<file path="src/rtl/hdmi_audio_pkg.sv">
// Shared definitions for the HDMI audio path: sample-rate encodings, default N
// values and helpers that map a rate selection to its N and ACR window length.
package hdmi_audio_pkg;

    typedef enum logic [1:0] {
        RATE_32K     = 2'd0,
        RATE_44K     = 2'd1,
        RATE_48K     = 2'd2,
        RATE_48K_ALT = 2'd3
    } rate_e;

    typedef enum logic [1:0] {
        ST_PRIME,
        ST_FIRST,
        ST_RUN
    } acr_state_e;

    localparam int unsigned N_32K_DEFAULT     = 4096;
    localparam int unsigned N_44K_DEFAULT     = 6272;
    localparam int unsigned N_48K_DEFAULT     = 6144;
    localparam int unsigned CTS_FIXED_DEFAULT = 27000;
    localparam int unsigned N_PERIOD_SHIFT    = 7;

    // Code 3 is not a real rate; it falls through to 48 kHz.
    function automatic logic [31:0] n_for_rate(input logic [1:0] rate,
                                               input logic [31:0] n32,
                                               input logic [31:0] n44,
                                               input logic [31:0] n48);
        if (rate == RATE_32K) return n32;
        if (rate == RATE_44K) return n44;
        return n48;
    endfunction

    function automatic logic [31:0] window_period(input logic [31:0] n);
        return n >> N_PERIOD_SHIFT;
    endfunction

endpackage

</file>
<file path="src/rtl/acr_cts_meter.sv">
// Counts pixel clock enables over one ACR window and decides the CTS value to
// publish, with saturation detection and a hysteresis band against jitter.
module acr_cts_meter
    import hdmi_audio_pkg::*;
#(
    parameter int CNT_BITS = 20,
    parameter int CTS_TOL  = 2
) (
    input  logic                clk,
    input  logic                reset_n,
    input  logic                clear,
    input  logic                capture,
    input  logic                pix_clken,
    input  logic                force_load,
    input  logic [CNT_BITS-1:0] prev_cts,
    output logic [CNT_BITS-1:0] cts_next,
    output logic                m_sat
);

    localparam logic [CNT_BITS-1:0] CNT_MAX = '1;

    logic [CNT_BITS-1:0] pix_cnt;
    logic [CNT_BITS-1:0] m_value;
    logic [CNT_BITS-1:0] diff;
    logic                pix_inc;

    assign pix_inc = pix_clken && (pix_cnt != CNT_MAX);

    // The closing-cycle pixel pulse belongs to the window being closed,
    // so the counter restarts at zero rather than one.
    always_ff @(posedge clk or negedge reset_n) begin
        if (!reset_n) begin
            pix_cnt <= '0;
        end else if (clear || capture) begin
            pix_cnt <= '0;
        end else if (pix_inc) begin
            pix_cnt <= pix_cnt + CNT_BITS'(1);
        end
    end

    // A stopped pixel clock (zero) is as untrustworthy as a pinned counter.
    always_comb begin
        m_value  = pix_inc ? pix_cnt + CNT_BITS'(1) : pix_cnt;
        m_sat    = (m_value == CNT_MAX) || (m_value == '0);
        diff     = (m_value >= prev_cts) ? m_value - prev_cts : prev_cts - m_value;
        cts_next = prev_cts;
        if (m_sat) begin
            cts_next = CNT_MAX;
        end else if (force_load || (diff > CNT_BITS'(CTS_TOL))) begin
            cts_next = m_value;
        end
    end

endmodule

</file>
<file path="src/rtl/hdmi_acr_gen.sv">
// HDMI audio clock regeneration: emits the ACR strobe every N/128 audio samples
// together with N and a fixed or measured CTS.
module hdmi_acr_gen
    import hdmi_audio_pkg::*;
#(
    parameter int unsigned N_32K     = N_32K_DEFAULT,
    parameter int unsigned N_44K     = N_44K_DEFAULT,
    parameter int unsigned N_48K     = N_48K_DEFAULT,
    parameter int unsigned CTS_FIXED = CTS_FIXED_DEFAULT,
    parameter int          CNT_BITS  = 20,
    parameter int          CTS_TOL   = 2
) (
    input  logic                clk,
    input  logic                reset_n,
    input  logic                enable,
    input  logic [1:0]          rate_sel,
    input  logic                cts_mode,
    input  logic                pcm_clken,
    input  logic                pix_clken,
    output logic                acr,
    output logic [CNT_BITS-1:0] acr_n,
    output logic [CNT_BITS-1:0] acr_cts,
    output logic                acr_valid
);

    logic [1:0]          rate_q;
    logic                cts_mode_q;
    acr_state_e          state;
    logic [CNT_BITS-1:0] samp_cnt;
    logic [CNT_BITS-1:0] n_sel;
    logic [CNT_BITS-1:0] samp_last;
    logic [CNT_BITS-1:0] cts_next;
    logic                m_sat;
    logic                restart;
    logic                close;
    logic                publish;

    assign n_sel     = CNT_BITS'(n_for_rate(rate_sel, N_32K, N_44K, N_48K));
    assign samp_last = CNT_BITS'(window_period(32'(n_sel)) - 32'd1);
    assign restart   = !enable || (rate_sel != rate_q) || (cts_mode != cts_mode_q);
    assign close     = !restart && pcm_clken && (samp_cnt == samp_last);
    // In measured mode the first window after a restart is partial and is dropped.
    assign publish   = close && !((state == ST_PRIME) && cts_mode);

    acr_cts_meter #(
        .CNT_BITS (CNT_BITS),
        .CTS_TOL  (CTS_TOL)
    ) u_meter (
        .clk        (clk),
        .reset_n    (reset_n),
        .clear      (restart),
        .capture    (close),
        .pix_clken  (pix_clken),
        .force_load (state == ST_FIRST),
        .prev_cts   (acr_cts),
        .cts_next   (cts_next),
        .m_sat      (m_sat)
    );

    always_ff @(posedge clk or negedge reset_n) begin
        if (!reset_n) begin
            rate_q     <= RATE_48K;
            cts_mode_q <= 1'b0;
            state      <= ST_PRIME;
            samp_cnt   <= '0;
            acr        <= 1'b0;
            acr_n      <= CNT_BITS'(N_48K);
            acr_cts    <= CNT_BITS'(CTS_FIXED);
            acr_valid  <= 1'b0;
        end else begin
            rate_q     <= rate_sel;
            cts_mode_q <= cts_mode;
            acr        <= publish;
            if (restart) begin
                samp_cnt  <= '0;
                state     <= ST_PRIME;
                acr_valid <= 1'b0;
                acr_n     <= n_sel;
            end else if (pcm_clken) begin
                if (close) begin
                    samp_cnt <= '0;
                    state    <= ((state == ST_PRIME) && cts_mode) ? ST_FIRST : ST_RUN;
                end else begin
                    samp_cnt <= samp_cnt + CNT_BITS'(1);
                end
            end
            if (publish) begin
                acr_n <= n_sel;
                if (cts_mode) begin
                    acr_cts   <= cts_next;
                    acr_valid <= !m_sat;
                end else begin
                    acr_cts   <= CNT_BITS'(CTS_FIXED);
                    acr_valid <= 1'b1;
                end
            end
        end
    end

endmodule

</file>
<file path="config.mk">
export PLATFORM = ihp-sg13g2
export DESIGN_NAME = hdmi_acr_gen
export DESIGN_NICKNAME = d
export VERILOG_FILES = /design/src/rtl/hdmi_audio_pkg.sv /design/src/rtl/acr_cts_meter.sv /design/src/rtl/hdmi_acr_gen.sv
export SDC_FILE = /design/constraint.sdc
export NUM_CORES = 1
export LEC_CHECK = 0
export ABC_AREA = 1
export BUFFER_PORTS_ARGS = -buffer_cell sg13g2_buf_4
export CORE_MARGIN = 22
export CORE_UTILIZATION = 45
export CTS_BUF_LIST = sg13g2_buf_8
export DETAILED_ROUTE_END_ITERATION = 6
export PLACE_DENSITY = 0.66
export SYNTH_ARGS = -nofsm -noshare
export SYNTH_HDL_FRONTEND = slang
export SYNTH_SLANG_ARGS = --single-unit
</file>
<file path="constraint.sdc">
create_clock -name clk -period 3.23 [get_ports clk]
set_input_delay 0.969 -clock clk [delete_from_list [all_inputs] [get_ports clk]]
set_output_delay 0.969 -clock clk [all_outputs]
set_load 0.05 [all_outputs]
</file>
After elaboration in Yosys (flattened, before gate mapping)
Index checks and enable logic that the tools add are counted.

operators by class
  eq/ne operators = 8
  reductions and logical operators = 22
  mux-type cells = 25
  order comparisons = 2
  add/sub/neg operators = 5

operator list
  cell                                                   count
  two-way mux 20 bit                                     15
  adder 20 x 1 -> 20 bit, second input constant          2
  subtractor 20 bit                                      2
  equality test 20 bit                                   1
  equality test 20 bit, second input constant            1
  >= comparator 20 bit                                   1
  > comparator 20 x 2 -> 1 bit, second input constant    1
  zero test 20 bit                                       1
  inequality test 20 bit, second input constant          1
  subtractor 13 x 1 -> 14 bit, second input constant     1
  two-way mux 2 bit                                      4
  two-way mux 1 bit                                      6
  nonzero test 2 bit                                     3
  logical AND 1 bit                                      5
  logical OR 1 bit                                       5
  equality test 2 x 1 -> 1 bit, second input constant    2
  zero test 1 bit                                        4
  zero test 2 bit                                        2
  AND reduction 2 bit                                    2
  inequality test 3 x 1 -> 1 bit, second input constant  1
  inequality test 2 bit                                  1
  inequality test 1 bit                                  1

storage, ports and cells
  output and inout port bits = 42
  logic and storage cells = 71
  bits of input ports = 8
  bits in registers = 87

Longest topological paths before layout
Gate-level depths: netlist of run 1.

  word-level depth = 11
  gate-level depth with buffers = 41
  gate-level depth less buffers = 38

Hierarchy
A second synthesis of run 1 with hierarchy kept.

second synthesis, totals
  cell total of the unflattened synthesis = 889
  area, all modules = 10115.1 µm²

modules (own cells, without submodules)
  module         cells an instance  times used  seq. area each (µm²)  area each (µm²)
  acr_cts_meter  599                1           979.8                 5738.8
  hdmi_acr_gen   290                1           2400.5                4376.3

Worst setup path after synthesis of run 1
No wires, ideal clock.

  kind = input to register
  from = input port pix_clken
  to = register acr_cts[0]
  library setup time = 0.119 ns
  slack = -0.062 ns
  cell stages on the path = 34
  path buffers = 3
  arrival time = 3.172 ns
  data required time = 3.111 ns
  cells stage by stage = nand3_1 inv_2 nand3_1 xor2_1 nand2_2 nand2_1 nor2_1 nand2_1 nand2_2 nand2_1 nand2_2 nand2_1 nand2_1 nand2_2 nand2_2 nand2_2 nand2_1 nand2_2 buf_8 nand2_2 buf_8 nand2_2 nand2_2 nand2b_1 nand2_2 nand2_2 nor2_1 nand2_2 nor2_2 nand2_2 nand2_2 buf_8 nand2_1 nand2_2

between the ends
  cells in the longest elaborated chain, start to end = 8
  elaborated cells on any way between the ends = 16
  classes of those cells = add/sub (2); order compare (2); eq/ne (2); mux (5); reduce/logical (5)

ends and longest elaborated chain
  item                                                       line                 RTL
  start, declared                                            hdmi_acr_gen.sv:19   input logic pix_clken,
  logical AND 1 bit *                                        acr_cts_meter.sv:27  assign pix_inc = pix_clken && (pix_cnt != CNT_MAX);
  two-way mux 20 bit *                                       n/a
  subtractor 20 bit or >= comparator 20 bit (tied branches)  acr_cts_meter.sv:45  diff = (m_value >= prev_cts) ? m_value - prev_cts : prev_cts - m_value;
  two-way mux 20 bit                                         acr_cts_meter.sv:45
  > comparator 20 x 2 -> 1 bit                               acr_cts_meter.sv:49  end else if (force_load || (diff > CNT_BITS'(CTS_TOL))) begin
  logical OR 1 bit                                           acr_cts_meter.sv:49
  inequality test 3 x 1 -> 1 bit (no line)                   n/a
  AND reduction 2 bit (no line)                              n/a
  end signal, assigned                                       hdmi_acr_gen.sv:68   acr_cts <= CNT_BITS'(CTS_FIXED);
  end signal, assigned                                       hdmi_acr_gen.sv:90   acr_cts <= cts_next;
  end signal, assigned                                       hdmi_acr_gen.sv:93   acr_cts <= CNT_BITS'(CTS_FIXED);
  end, declared                                              hdmi_acr_gen.sv:22   output logic [CNT_BITS-1:0] acr_cts,

Mark *: on every way between the ends. The rest lies on a longest branch, timed or not. The select of a mux whose other input is x is not followed.
A chain may end at the register's enable or synchronous reset.

Worst setup path after layout of run 1
  from = input port pix_clken
  to = register acr_cts[13]

The elaborated chain is that of the path after synthesis.

==> impl_metrics.csv, run 1 <==
group,metric,value,unit
layout,n_antenna_cell,0,
clocking,cts_max_level,4,
sta,slew-limit-headroom,86.9,%
hold_path,hp-class,"register to register",
detailed_routing,drt_wl_total,22300,um
status,status,"complete, but fails checks",
synthesis,ys_seq_area_share,33.2,%
detailed_routing,wirelength_metal2,11500,um
clocking,cts_sinks,69,
detailed_routing,postRouteAntennaNets,0,
synthesis,synth-seq-cells,69,
global_routing,grt_usage,8.04,%
global_routing,overflow,0,
power_and_ir_drop,p_sw_share,16.9,%
synthesis,synth_xor_area_share,2.42,%
setup_path,cp_slowest_stage_delay,0.21,ns
synthesis,synth_area,0.0102,mm^2
sta,drv_fanout,1,
clocking,cts_inserted_buffers,17,
synthesis,synth_area_leaders,"dfrbpq_1, nand2_2, nand2_1, nor2_1, inv_1",
setup_path,cp.required,3.33,ns
floorplan,start_util,46.0,%
setup_path,reg2reg_depth,33,
setup_path,cp_slowest_cell,"xnor2_1",
detailed_routing,routedWlPerCell,19.4,um
synthesis,yosysWarnings,1,
setup_path,cpMostUsedCell,"nand2_2",
synthesis,syn_inst,864,
sta,worstMarginPinSlew,0.328,ns
run,max_cap_violations,0,
detailed_routing,drtPass1Iterations,5,
detailed_routing,avgViaCountPerCell,5.23,
power_and_ir_drop,power_leakage,629,nW
floorplan,die-area,0.0378,mm^2
power_and_ir_drop,power_frac_comb,5.4,%
layout,drive_above_1_share,21.1,%
sta,min_period_over_period,105,%
synthesis,synth_largest_area_cell,"dfrbpq_1",
power_and_ir_drop,power.internal,1.59,mW
placement,place.port_buffers,31,
sta,fin_skew,0.00574,ns
clocking,clk_latency,0.23,ns
placement,dp_hpwl,18500,um
floorplan,nWellTaps,0,
sta,finalMaxSlewViolations,0,
power_and_ir_drop,power_density,148,mW/mm^2
synthesis,synth.mux.area_fraction,0,%
synthesis,avgSynthCellArea,11.8,um^2
synthesis,synth.distinct_cells,33,
status,violations,"fanout limit, setup timing",
global_routing,grt_start_max_net_pins,17,
global_routing,grt_pass1_vias,6189,
power_and_ir_drop,peakVddDrop,1.85,mV
detailed_routing,routed-wl-metal3,10300,um
floorplan,ios,50,
setup_path,critical_path.endpoint_type,"register",
synthesis,synth-simple-area-share,42.2,%
setup_path,critPathMaxFanout,8,
global_routing,grt_pass1_wl,36600,um
placement,gp_congestion,0.515,
layout,nNetsFinal,1151,
floorplan,rows,39,
detailed_routing,drc,0,
synthesis,synth-compound-area-share,10.1,%
power_and_ir_drop,seqPwrFrac,61.2,%
power_and_ir_drop,pwr-share-clk,33.4,%
placement,post-place-cells,1104,
power_and_ir_drop,switching_power,0.324,mW
clocking,path_clk_slew,0.03,ns
detailed_routing,num_vias,6028,
layout,final_cell_count_no_fill,1152,
floorplan,core_region_area,0.0221,mm^2
sta,setup_ws,-0.165,ns
setup_path,arrival,3.50,ns
clocking,clk_path_buf_depth,2,
synthesis,synth_comb_area_leader,"simple AND/OR/NAND/NOR gates",
clocking,tritoncts,"done",
clocking,cts-root-buf,"buf_8",
hold_path,min_path_cells,2,
setup_path,worstSetupPathType,"input pin to register",
setup_path,start_kind,"input pin",
detailed_routing,wl_metal4,566,um
layout,syn2layout_area_growth,27.3,%
floorplan,die_w,194,um
synthesis,synth.top_cell.area_share,33.2,%
sta,worst_hold_slack,0.296,ns
sta,setup_viol_count_final,20,
global_routing,antenna_found_initial,0,
sta,fmax,0.295,GHz
floorplan,die_h,194,um
detailed_routing,drtIter0Drc,227,
sta,rsz0062_at_grt,"true",
sta,finalCriticalPeriod,3.40,ns
sta,hold_violations,0,
-- power by group through the flow --
stage	sequential (mW)	clock, mW	combinational, mW
final	1.17	0.638	0.103
after global routing	1.17	0.678	0.113
after CTS	1.17	0.643	0.102
after detailed placement	1.18	0	0.0993
after global placement	1.18	0	0.0988
after floorplan	1.18	0	0.0640
-- per-stage QoR --
| step | area [um^2] | TNS [ns] | utilization [%] | worst slack (ns) | power (mW) |
|---|---|---|---|---|---|
| global route | 13000 | -6.57 | 58.5 | -0.346 | 1.96 |
| finish | 13000 | -2.90 | 58.5 | -0.165 | 1.91 |
| detailed placement | 12100 | -8.10 | 54.7 | -0.415 | 1.28 |
| floorplan | 10300 | 0 | - | 0.000797 | 1.25 |
| CTS | 12700 | -2.63 | 57.5 | -0.144 | 1.92 |
| global placement | 12100 | -7.56 | 54.7 | -0.389 | 1.28 |
-- Yosys cell counts --
cell type / number
nand2_1: 134
inv_1: 131
nor2_1: 107
nand2_2: 90
dfrbpq_1: 69
nand3_1: 67
a21oi_1: 63
o21ai_1: 32
buf_1: 25
nor2_2: 21
nor3_1: 21
nand2b_1: 13
xnor2_1: 12
nor2b_1: 11
a21o_1: 10
buf_8: 9
nand4_1: 9
nor4_1: 9
inv_2: 7
xor2_1: 5
buf_4: 3
a221oi_1: 2
and2_1: 2
nand2b_2: 2
nor3_2: 2
a22oi_1: 1
and3_1: 1
and4_1: 1
inv_4: 1
nor2b_2: 1
or2_2: 1
tiehi: 1
tielo: 1
-- worst max-delay path, delay by kind of cell --
kind,cells,cell delay [ns]
AO/OA/AOI/OAI,2,0.17
XOR/XNOR,2,0.31
buffers and inverters,9,0.76
AND/OR/NAND/NOR,17,1.31
-- repair_timing --
item | CTS | global route
setup buffers | 11 | 10
endpoints found under the hold margin | 0 | 0
setup endpoints to repair | 20 | 20
hold buffers | 0 | 0
pin swaps | 18 | 22
gates resized for setup | 11 | 40
-- kinds of logic (layout without fill, tap and decap cells) --
kind of cell              Yosys count  after routing
other                               2             18
AOI/OAI and AO/OA                 108            108
xor gates and xnor gates           17             17
buffers and inverters             176            448
DFF                                69             69
and+or+nand+nor                   492            492
-- flip-flops by register name (all words and copies together) (netlist names) --
| name | cells |
|---|---|
| acr | 1 |
| acr_cts | 20 |
| acr_n | 2 |
| acr_valid | 1 |
| cts_mode_q | 1 |
| rate_q | 2 |
| samp_cnt | 20 |
| state | 2 |
| u_meter.pix_cnt | 20 |
-- final cells by class --
cell class                 count  area, um^2
fill                        1312        9190
multi-input combinational    617        5790
sequential                    69        3380
timing repair buffer         281        2420
inverter                     139         780
clock buffer                  17         401
tie                           18         131
clock inverter                11        59.9
-- layer usage --
| layer | share of wire, % | global-route usage, % |
|---|---|---|
| Metal2 | 51 | 19.4 |
| Metal3 | 46 | 13.3 |
| Metal4 | 2.5 | 0.128 |
| Metal5 | 0.018 | 0 |
-- placed cells by master, fill, tap and decap left out, types with 13 or more instances in the layout --
cell,instances
buf_1,235
inv_1,139
nand2_2,118
nand2_1,106
nor2_1,93
dfrbpq_1,69
nand3_1,67
a21oi_1,57
nor2_2,35
o21ai_1,32
buf_4,32
buf_8,23
nor3_1,19
tielo,17
nand2b_1,13
-- path summary, 6_finish.rpt --
kind / to / slack, ns / start
max in group asynchronous: u_meter.pix_cnt[2]$_DFF_PN0_ / 1.59 / reset_n
worst max register to register: acr_cts[13]$_DFFE_PN1P_ / 0.08 / u_meter.pix_cnt[5]$_DFF_PN0_
worst max-delay path: acr_cts[13]$_DFFE_PN1P_ / -0.17 / pix_clken
min in group asynchronous: u_meter.pix_cnt[19]$_DFF_PN0_ / 0.96 / reset_n
worst min-delay path: acr_n[7]$_DFFE_PN0P_ / 0.30 / acr_n[7]$_DFFE_PN0P_
worst min register to register: acr_n[7]$_DFFE_PN0P_ / 0.30 / acr_n[7]$_DFFE_PN0P_
No activity file was read; power rests on OpenSTA's default activity.
==> inputs of run 2 (changes only) <==
CORE_MARGIN = 35   (was 22)
SETUP_SLACK_MARGIN = 0.3   (was not set)
==> impl_metrics.csv, run 2 (same netlist as run 1, synthesis figures left out) <==
group,metric,value,unit
status,status,"complete, but fails checks",
status,violations,"fanout limit, setup timing",
clocking,path_clk_slew,0.03,ns
floorplan,rows,39,
power_and_ir_drop,p_sw_share,17.1,%
power_and_ir_drop,peakVddDrop,2.91,mV
detailed_routing,postRouteAntennaNets,0,
placement,place.port_buffers,31,
layout,syn2layout_area_growth,26.8,%
clocking,tritoncts,"done",
power_and_ir_drop,switching_power,0.328,mW
layout,final_util,58.3,%
setup_path,cp_slowest_stage_delay,0.21,ns
sta,min_period_over_period,104,%
sta,rsz0062_at_grt,"true",
floorplan,die-area,0.0486,mm^2
placement,dp_hpwl,19400,um
setup_path,cp_slowest_cell,"xnor2_1",
sta,finalMaxSlewViolations,0,
layout,drive_above_1_share,21.5,%
setup_path,critPathMaxFanout,8,
sta,finalCriticalPeriod,3.35,ns
clocking,cts_sinks,69,
global_routing,grt_usage,6.40,%
detailed_routing,avgViaCountPerCell,5.29,
power_and_ir_drop,power.internal,1.59,mW
floorplan,core_region_area,0.0221,mm^2
clocking,cts_inserted_buffers,17,
clocking,clk_latency,0.23,ns
clocking,cts-root-buf,"buf_8",
sta,fmax,0.299,GHz
sta,worstMarginPinSlew,0.311,ns
power_and_ir_drop,power_leakage,629,nW
detailed_routing,drtIter0Drc,270,
layout,nNetsFinal,1145,
power_and_ir_drop,seqPwrFrac,61.0,%
clocking,cts_max_level,4,
placement,pre_cts_slack,-0.409,ns
power_and_ir_drop,power_density,149,mW/mm^2
sta,drv_fanout,1,
detailed_routing,drc,0,
global_routing,grt_pass1_vias,5955,
setup_path,start_kind,"input pin",
floorplan,die_w,220,um
sta,hold_violations,0,
run,max_cap_violations,0,
detailed_routing,drt_wl_total,23500,um
sta,setup_ws,-0.115,ns
detailed_routing,num_vias,6067,
setup_path,cp.required,3.34,ns
floorplan,nWellTaps,0,
setup_path,critPathBufInv,8,
global_routing,antenna_found_initial,0,
global_routing,grt_pass1_wl,36400,um
detailed_routing,drtPass1Iterations,4,
global_routing,grt_start_max_net_pins,17,
detailed_routing,routedWlPerCell,20.5,um
layout,layout_commonest_cell,"buf_1",
layout,layout_common_cells,"buf_1, inv_1, nand2_1",
layout,n_antenna_cell,0,
global_routing,overflow,0,
floorplan,start_util,46.0,%
power_and_ir_drop,pwr-share-clk,33.5,%
setup_path,worstSetupPathType,"input pin to register",
setup_path,crit_family,"simple AND/OR/NAND/NOR gates",
setup_path,cpMostUsedCell,"nand2_2",
sta,setup_viol_count_final,20,
floorplan,ios,50,
floorplan,die_h,220,um
clocking,cts_hold_buf,0,
clocking,clk_path_buf_depth,2,
setup_path,critical_path.endpoint_type,"register",
power_and_ir_drop,power_frac_comb,5.5,%
layout,top_regs,"acr_cts x20, samp_cnt x20, u_meter.pix_cnt x20",
hold_path,hp-class,"register to register",
placement,gp_congestion,0.509,
sta,fin_skew,0.00493,ns
setup_path,arrival,3.45,ns
sta,slew-limit-headroom,87.6,%
run 2: cell type report:
class	instances	area (um^2)
fill	1334	9230
multi-input combinational	617	5780
sequential	69	3380
timing repair buffer	275	2380
inverter	139	782
clock buffer	17	401
tie	18	131
clock inverter	11	59.9
run 2: path summary, 6_finish.rpt:
path | startpoint | end | slack (ns) | depth (start not counted)
worst min-delay path | acr_cts[13]$_DFFE_PN1P_ | acr_cts[13]$_DFFE_PN1P_ | 0.29 | 2
worst min register to register | acr_cts[13]$_DFFE_PN1P_ | acr_cts[13]$_DFFE_PN1P_ | 0.29 | 2
min in group asynchronous | reset_n | samp_cnt[18]$_DFFE_PN0P_ | 0.95 | 1
worst max-delay path | pix_clken | acr_cts[9]$_DFFE_PN0P_ | -0.12 | 30
worst max register to register | u_meter.pix_cnt[12]$_DFF_PN0_ | acr_cts[9]$_DFFE_PN0P_ | 0.04 | 36
max in group asynchronous | reset_n | state[0]$_DFFE_PN0P_ | 1.58 | 4
run 2: power by group through the flow:
| stage | clock [mW] | sequential, mW | combinational (mW) |
|---|---|---|---|
| 6_report | 0.643 | 1.17 | 0.105 |
| 2_1_floorplan | 0 | 1.18 | 0.0640 |
| 3_3_place_gp | 0 | 1.18 | 0.0995 |
| 5_1_grt | 0.690 | 1.17 | 0.115 |
| 3_5_place_dp | 0 | 1.18 | 0.100 |
| 4_1_cts | 0.654 | 1.17 | 0.102 |
run 2: through the flow:
stage / total power [mW] / setup TNS, ns / cell area, um^2 / std cells / hold WS (ns)
6_report: 1.92 / -2.17 / 12900 / 1146 / 0.294
5_1_grt: 1.98 / -5.09 / 12900 / 1146 / 0.313
4_1_cts: 1.93 / -0.890 / 12700 / 1137 / 0.297
3_5_place_dp: 1.28 / -8.05 / 12000 / 1094 / 0.283
3_3_place_gp: 1.28 / -6.99 / 12000 / 1094 / 0.282
2_1_floorplan: 1.25 / 0 / 10300 / 880 / 0.267
run 2: repair_timing:
| item | 4_1_cts | 5_1_grt |
|---|---|---|
| cloned | 0 | 0 |
| pin swaps | 12 | 23 |
| endpoints found under the hold margin | 0 | 0 |
| setup buffers | 15 | 9 |
| setup endpoints to repair | 20 | 20 |
| gates resized for setup | 18 | 36 |
run 2: worst register-to-register path, delay by kind of cell, from the launching register on:
kind / cells / stage delay [ns]
buffers and inverters: 7 / 0.54
AO/OA/AOI/OAI: 1 / 0.21
AND/OR/NAND/NOR: 28 / 2.11
flip-flops: 1 / 0.20
run 2: layer usage:
layer	routed length [um]	global-route usage [%]	vias up
Metal5	0	0	-
Metal4	785	0.0535	0
Metal3	10800	11.2	152
Metal2	11900	14.6	2625
Metal1	-	-	3290
==> inputs of run 3 (changes only) <==
RECOVER_POWER = 100   (was not set)
SETUP_SLACK_MARGIN = 0.4   (was 0.3)
==> impl_metrics.csv, run 3 (same netlist as run 1, synthesis figures left out) <==
group,metric,value,unit
clocking,cts_inserted_buffers,17,
setup_path,cp_slowest_stage_delay,0.21,ns
detailed_routing,drtPass1Iterations,4,
status,violations,"fanout limit, setup timing",
detailed_routing,routed-wl-metal3,10900,um
global_routing,overflow,0,
clocking,cts_max_level,4,
floorplan,die_w,220,um
sta,fmax,0.298,GHz
detailed_routing,drc,0,
clocking,cts-root-buf,"buf_8",
detailed_routing,postRouteAntennaNets,0,
placement,dp_hpwl,19400,um
detailed_routing,avgViaCountPerCell,5.28,
setup_path,cp.required,3.34,ns
floorplan,die-area,0.0486,mm^2
global_routing,grt_pass1_wl,36400,um
setup_path,start_kind,"input pin",
layout,layout_commonest_cell,"buf_1",
layout,nFillCells,1345,
sta,rsz0062_at_grt,"true",
layout,drive_above_1_share,19.1,%
power_and_ir_drop,power_density,151,mW/mm^2
global_routing,grt_usage,6.40,%
sta,fin_tns_setup,-2.31,ns
sta,setup_ws,-0.122,ns
run,max_cap_violations,0,
sta,finalMaxSlewViolations,0,
detailed_routing,wl_metal4,627,um
detailed_routing,drtIter0Drc,249,
placement,place.port_buffers,31,
layout,n_antenna_cell,0,
sta,setup_viol_count_final,20,
sta,hold_violations,0,
floorplan,ios,50,
setup_path,critical_path.endpoint_type,"register",
power_and_ir_drop,report.power.total,1.92,mW
floorplan,start_util,46.0,%
setup_path,worstSetupPathType,"input pin to register",
setup_path,arrival,3.46,ns
sta,worstMarginPinSlew,0.314,ns
power_and_ir_drop,peakVddDrop,2.87,mV
placement,pre_cts_slack,-0.409,ns
global_routing,grt_start_max_net_pins,17,
clocking,clk_latency,0.23,ns
sta,finalCriticalPeriod,3.35,ns
sta,fin_skew,0.00619,ns
floorplan,rows,39,
sta,min_period_over_period,104,%
layout,top_regs,"acr_cts x20, samp_cnt x20, u_meter.pix_cnt x20",
setup_path,critPathMaxFanout,8,
detailed_routing,wirelength_metal2,12000,um
setup_path,cp_slowest_cell,"xnor2_1",
layout,layout_common_cells,"buf_1, inv_1, nand2_1",
detailed_routing,drt_wl_total,23500,um
clocking,tritoncts,"done",
clocking,cts_sinks,69,
sta,drv_fanout,1,
power_and_ir_drop,power_leakage,636,nW
floorplan,nWellTaps,0,
detailed_routing,num_vias,6049,
floorplan,die_h,220,um
global_routing,grt_pass1_vias,5955,
status,status,"complete, but fails checks",
setup_path,cpMostUsedCell,"nand2_2",
detailed_routing,routedWlPerCell,20.5,um
sta,worst_hold_slack,0.293,ns
sta,slew-limit-headroom,87.5,%
global_routing,antenna_found_initial,0,
placement,gp_congestion,0.509,
hold_path,hp-class,"register to register",
floorplan,core_region_area,0.0221,mm^2
clocking,clk_path_buf_depth,2,
clocking,path_clk_slew,0.03,ns
layout,syn2layout_area_growth,24.9,%
layout,nNetsFinal,1145,
[run 3: cell types whose count changed in the layout (fill, tap and decap cells not counted)]
cell | previous run | this run
buf_4 | 34 | 7
buf_2 | 11 | 10
nor2b_2 | 3 | 4
nor2b_1 | 9 | 8
buf_1 | 224 | 252
[run 3: final timing paths]
kind	startpoint	end	slack, ns	cells after the start
max in group asynchronous	reset_n	state[0]$_DFFE_PN0P_	1.39	4
min in group asynchronous	reset_n	samp_cnt[18]$_DFFE_PN0P_	1.07	1
hold / removal	acr_cts[13]$_DFFE_PN1P_	acr_cts[13]$_DFFE_PN1P_	0.29	2
hold reg to reg	acr_cts[13]$_DFFE_PN1P_	acr_cts[13]$_DFFE_PN1P_	0.29	2
setup reg to reg	u_meter.pix_cnt[12]$_DFF_PN0_	acr_cts[9]$_DFFE_PN0P_	0.04	36
setup / recovery	pix_clken	acr_cts[9]$_DFFE_PN0P_	-0.12	30
[run 3: worst max-delay path: cells and delay by family]
family	cells	cell delay, ns
xor+xnor	1	0.21
compound gates	1	0.08
simple gates	20	1.52
buf+inv	8	0.67
[run 3: area by class of cell]
| class | count | area (um^2) | share of cell area [%] |
|---|---|---|---|
| tie | 18 | 131 | 1.03 |
| clock buffer | 17 | 401 | 3.15 |
| clock inverter | 11 | 59.9 | 0.471 |
| multi-input combinational | 617 | 5780 | 45.5 |
| inverter | 139 | 782 | 6.15 |
| sequential | 69 | 3380 | 26.6 |
| timing repair buffer | 275 | 2180 | 17.2 |
[run 3: report_power, final]
group | internal, mW | switching (mW)
registers | 1.17 | 0.00395
logic | 0.0265 | 0.0750
clock network | 0.393 | 0.252
[run 3: layer usage]
layer   part of all wire [%]  up-vias  GRT usage [%]
Metal5                     0        -              0
Metal4                   2.7        0         0.0535
Metal3                    46      116           11.2
Metal2                    51     2643           14.6
Metal1                     -     3290              -
[run 3: metrics by stage]
stage,utilization (%),cells,area (um^2)
6_report,57.4,1146,12700
5_1_grt,57.4,1146,12700
4_1_cts,57.4,1137,12700
3_5_place_dp,54.3,1094,12000
3_3_place_gp,54.3,1094,12000
2_1_floorplan,-,880,10300
[run 3: what timing repair did]
action | CTS | global route
resized for setup | 18 | 38
pin swaps | 12 | 23
cloned | 0 | 0
setup endpoints to repair | 20 | 22
hold buffers | 0 | 0
setup buffers | 15 | 9
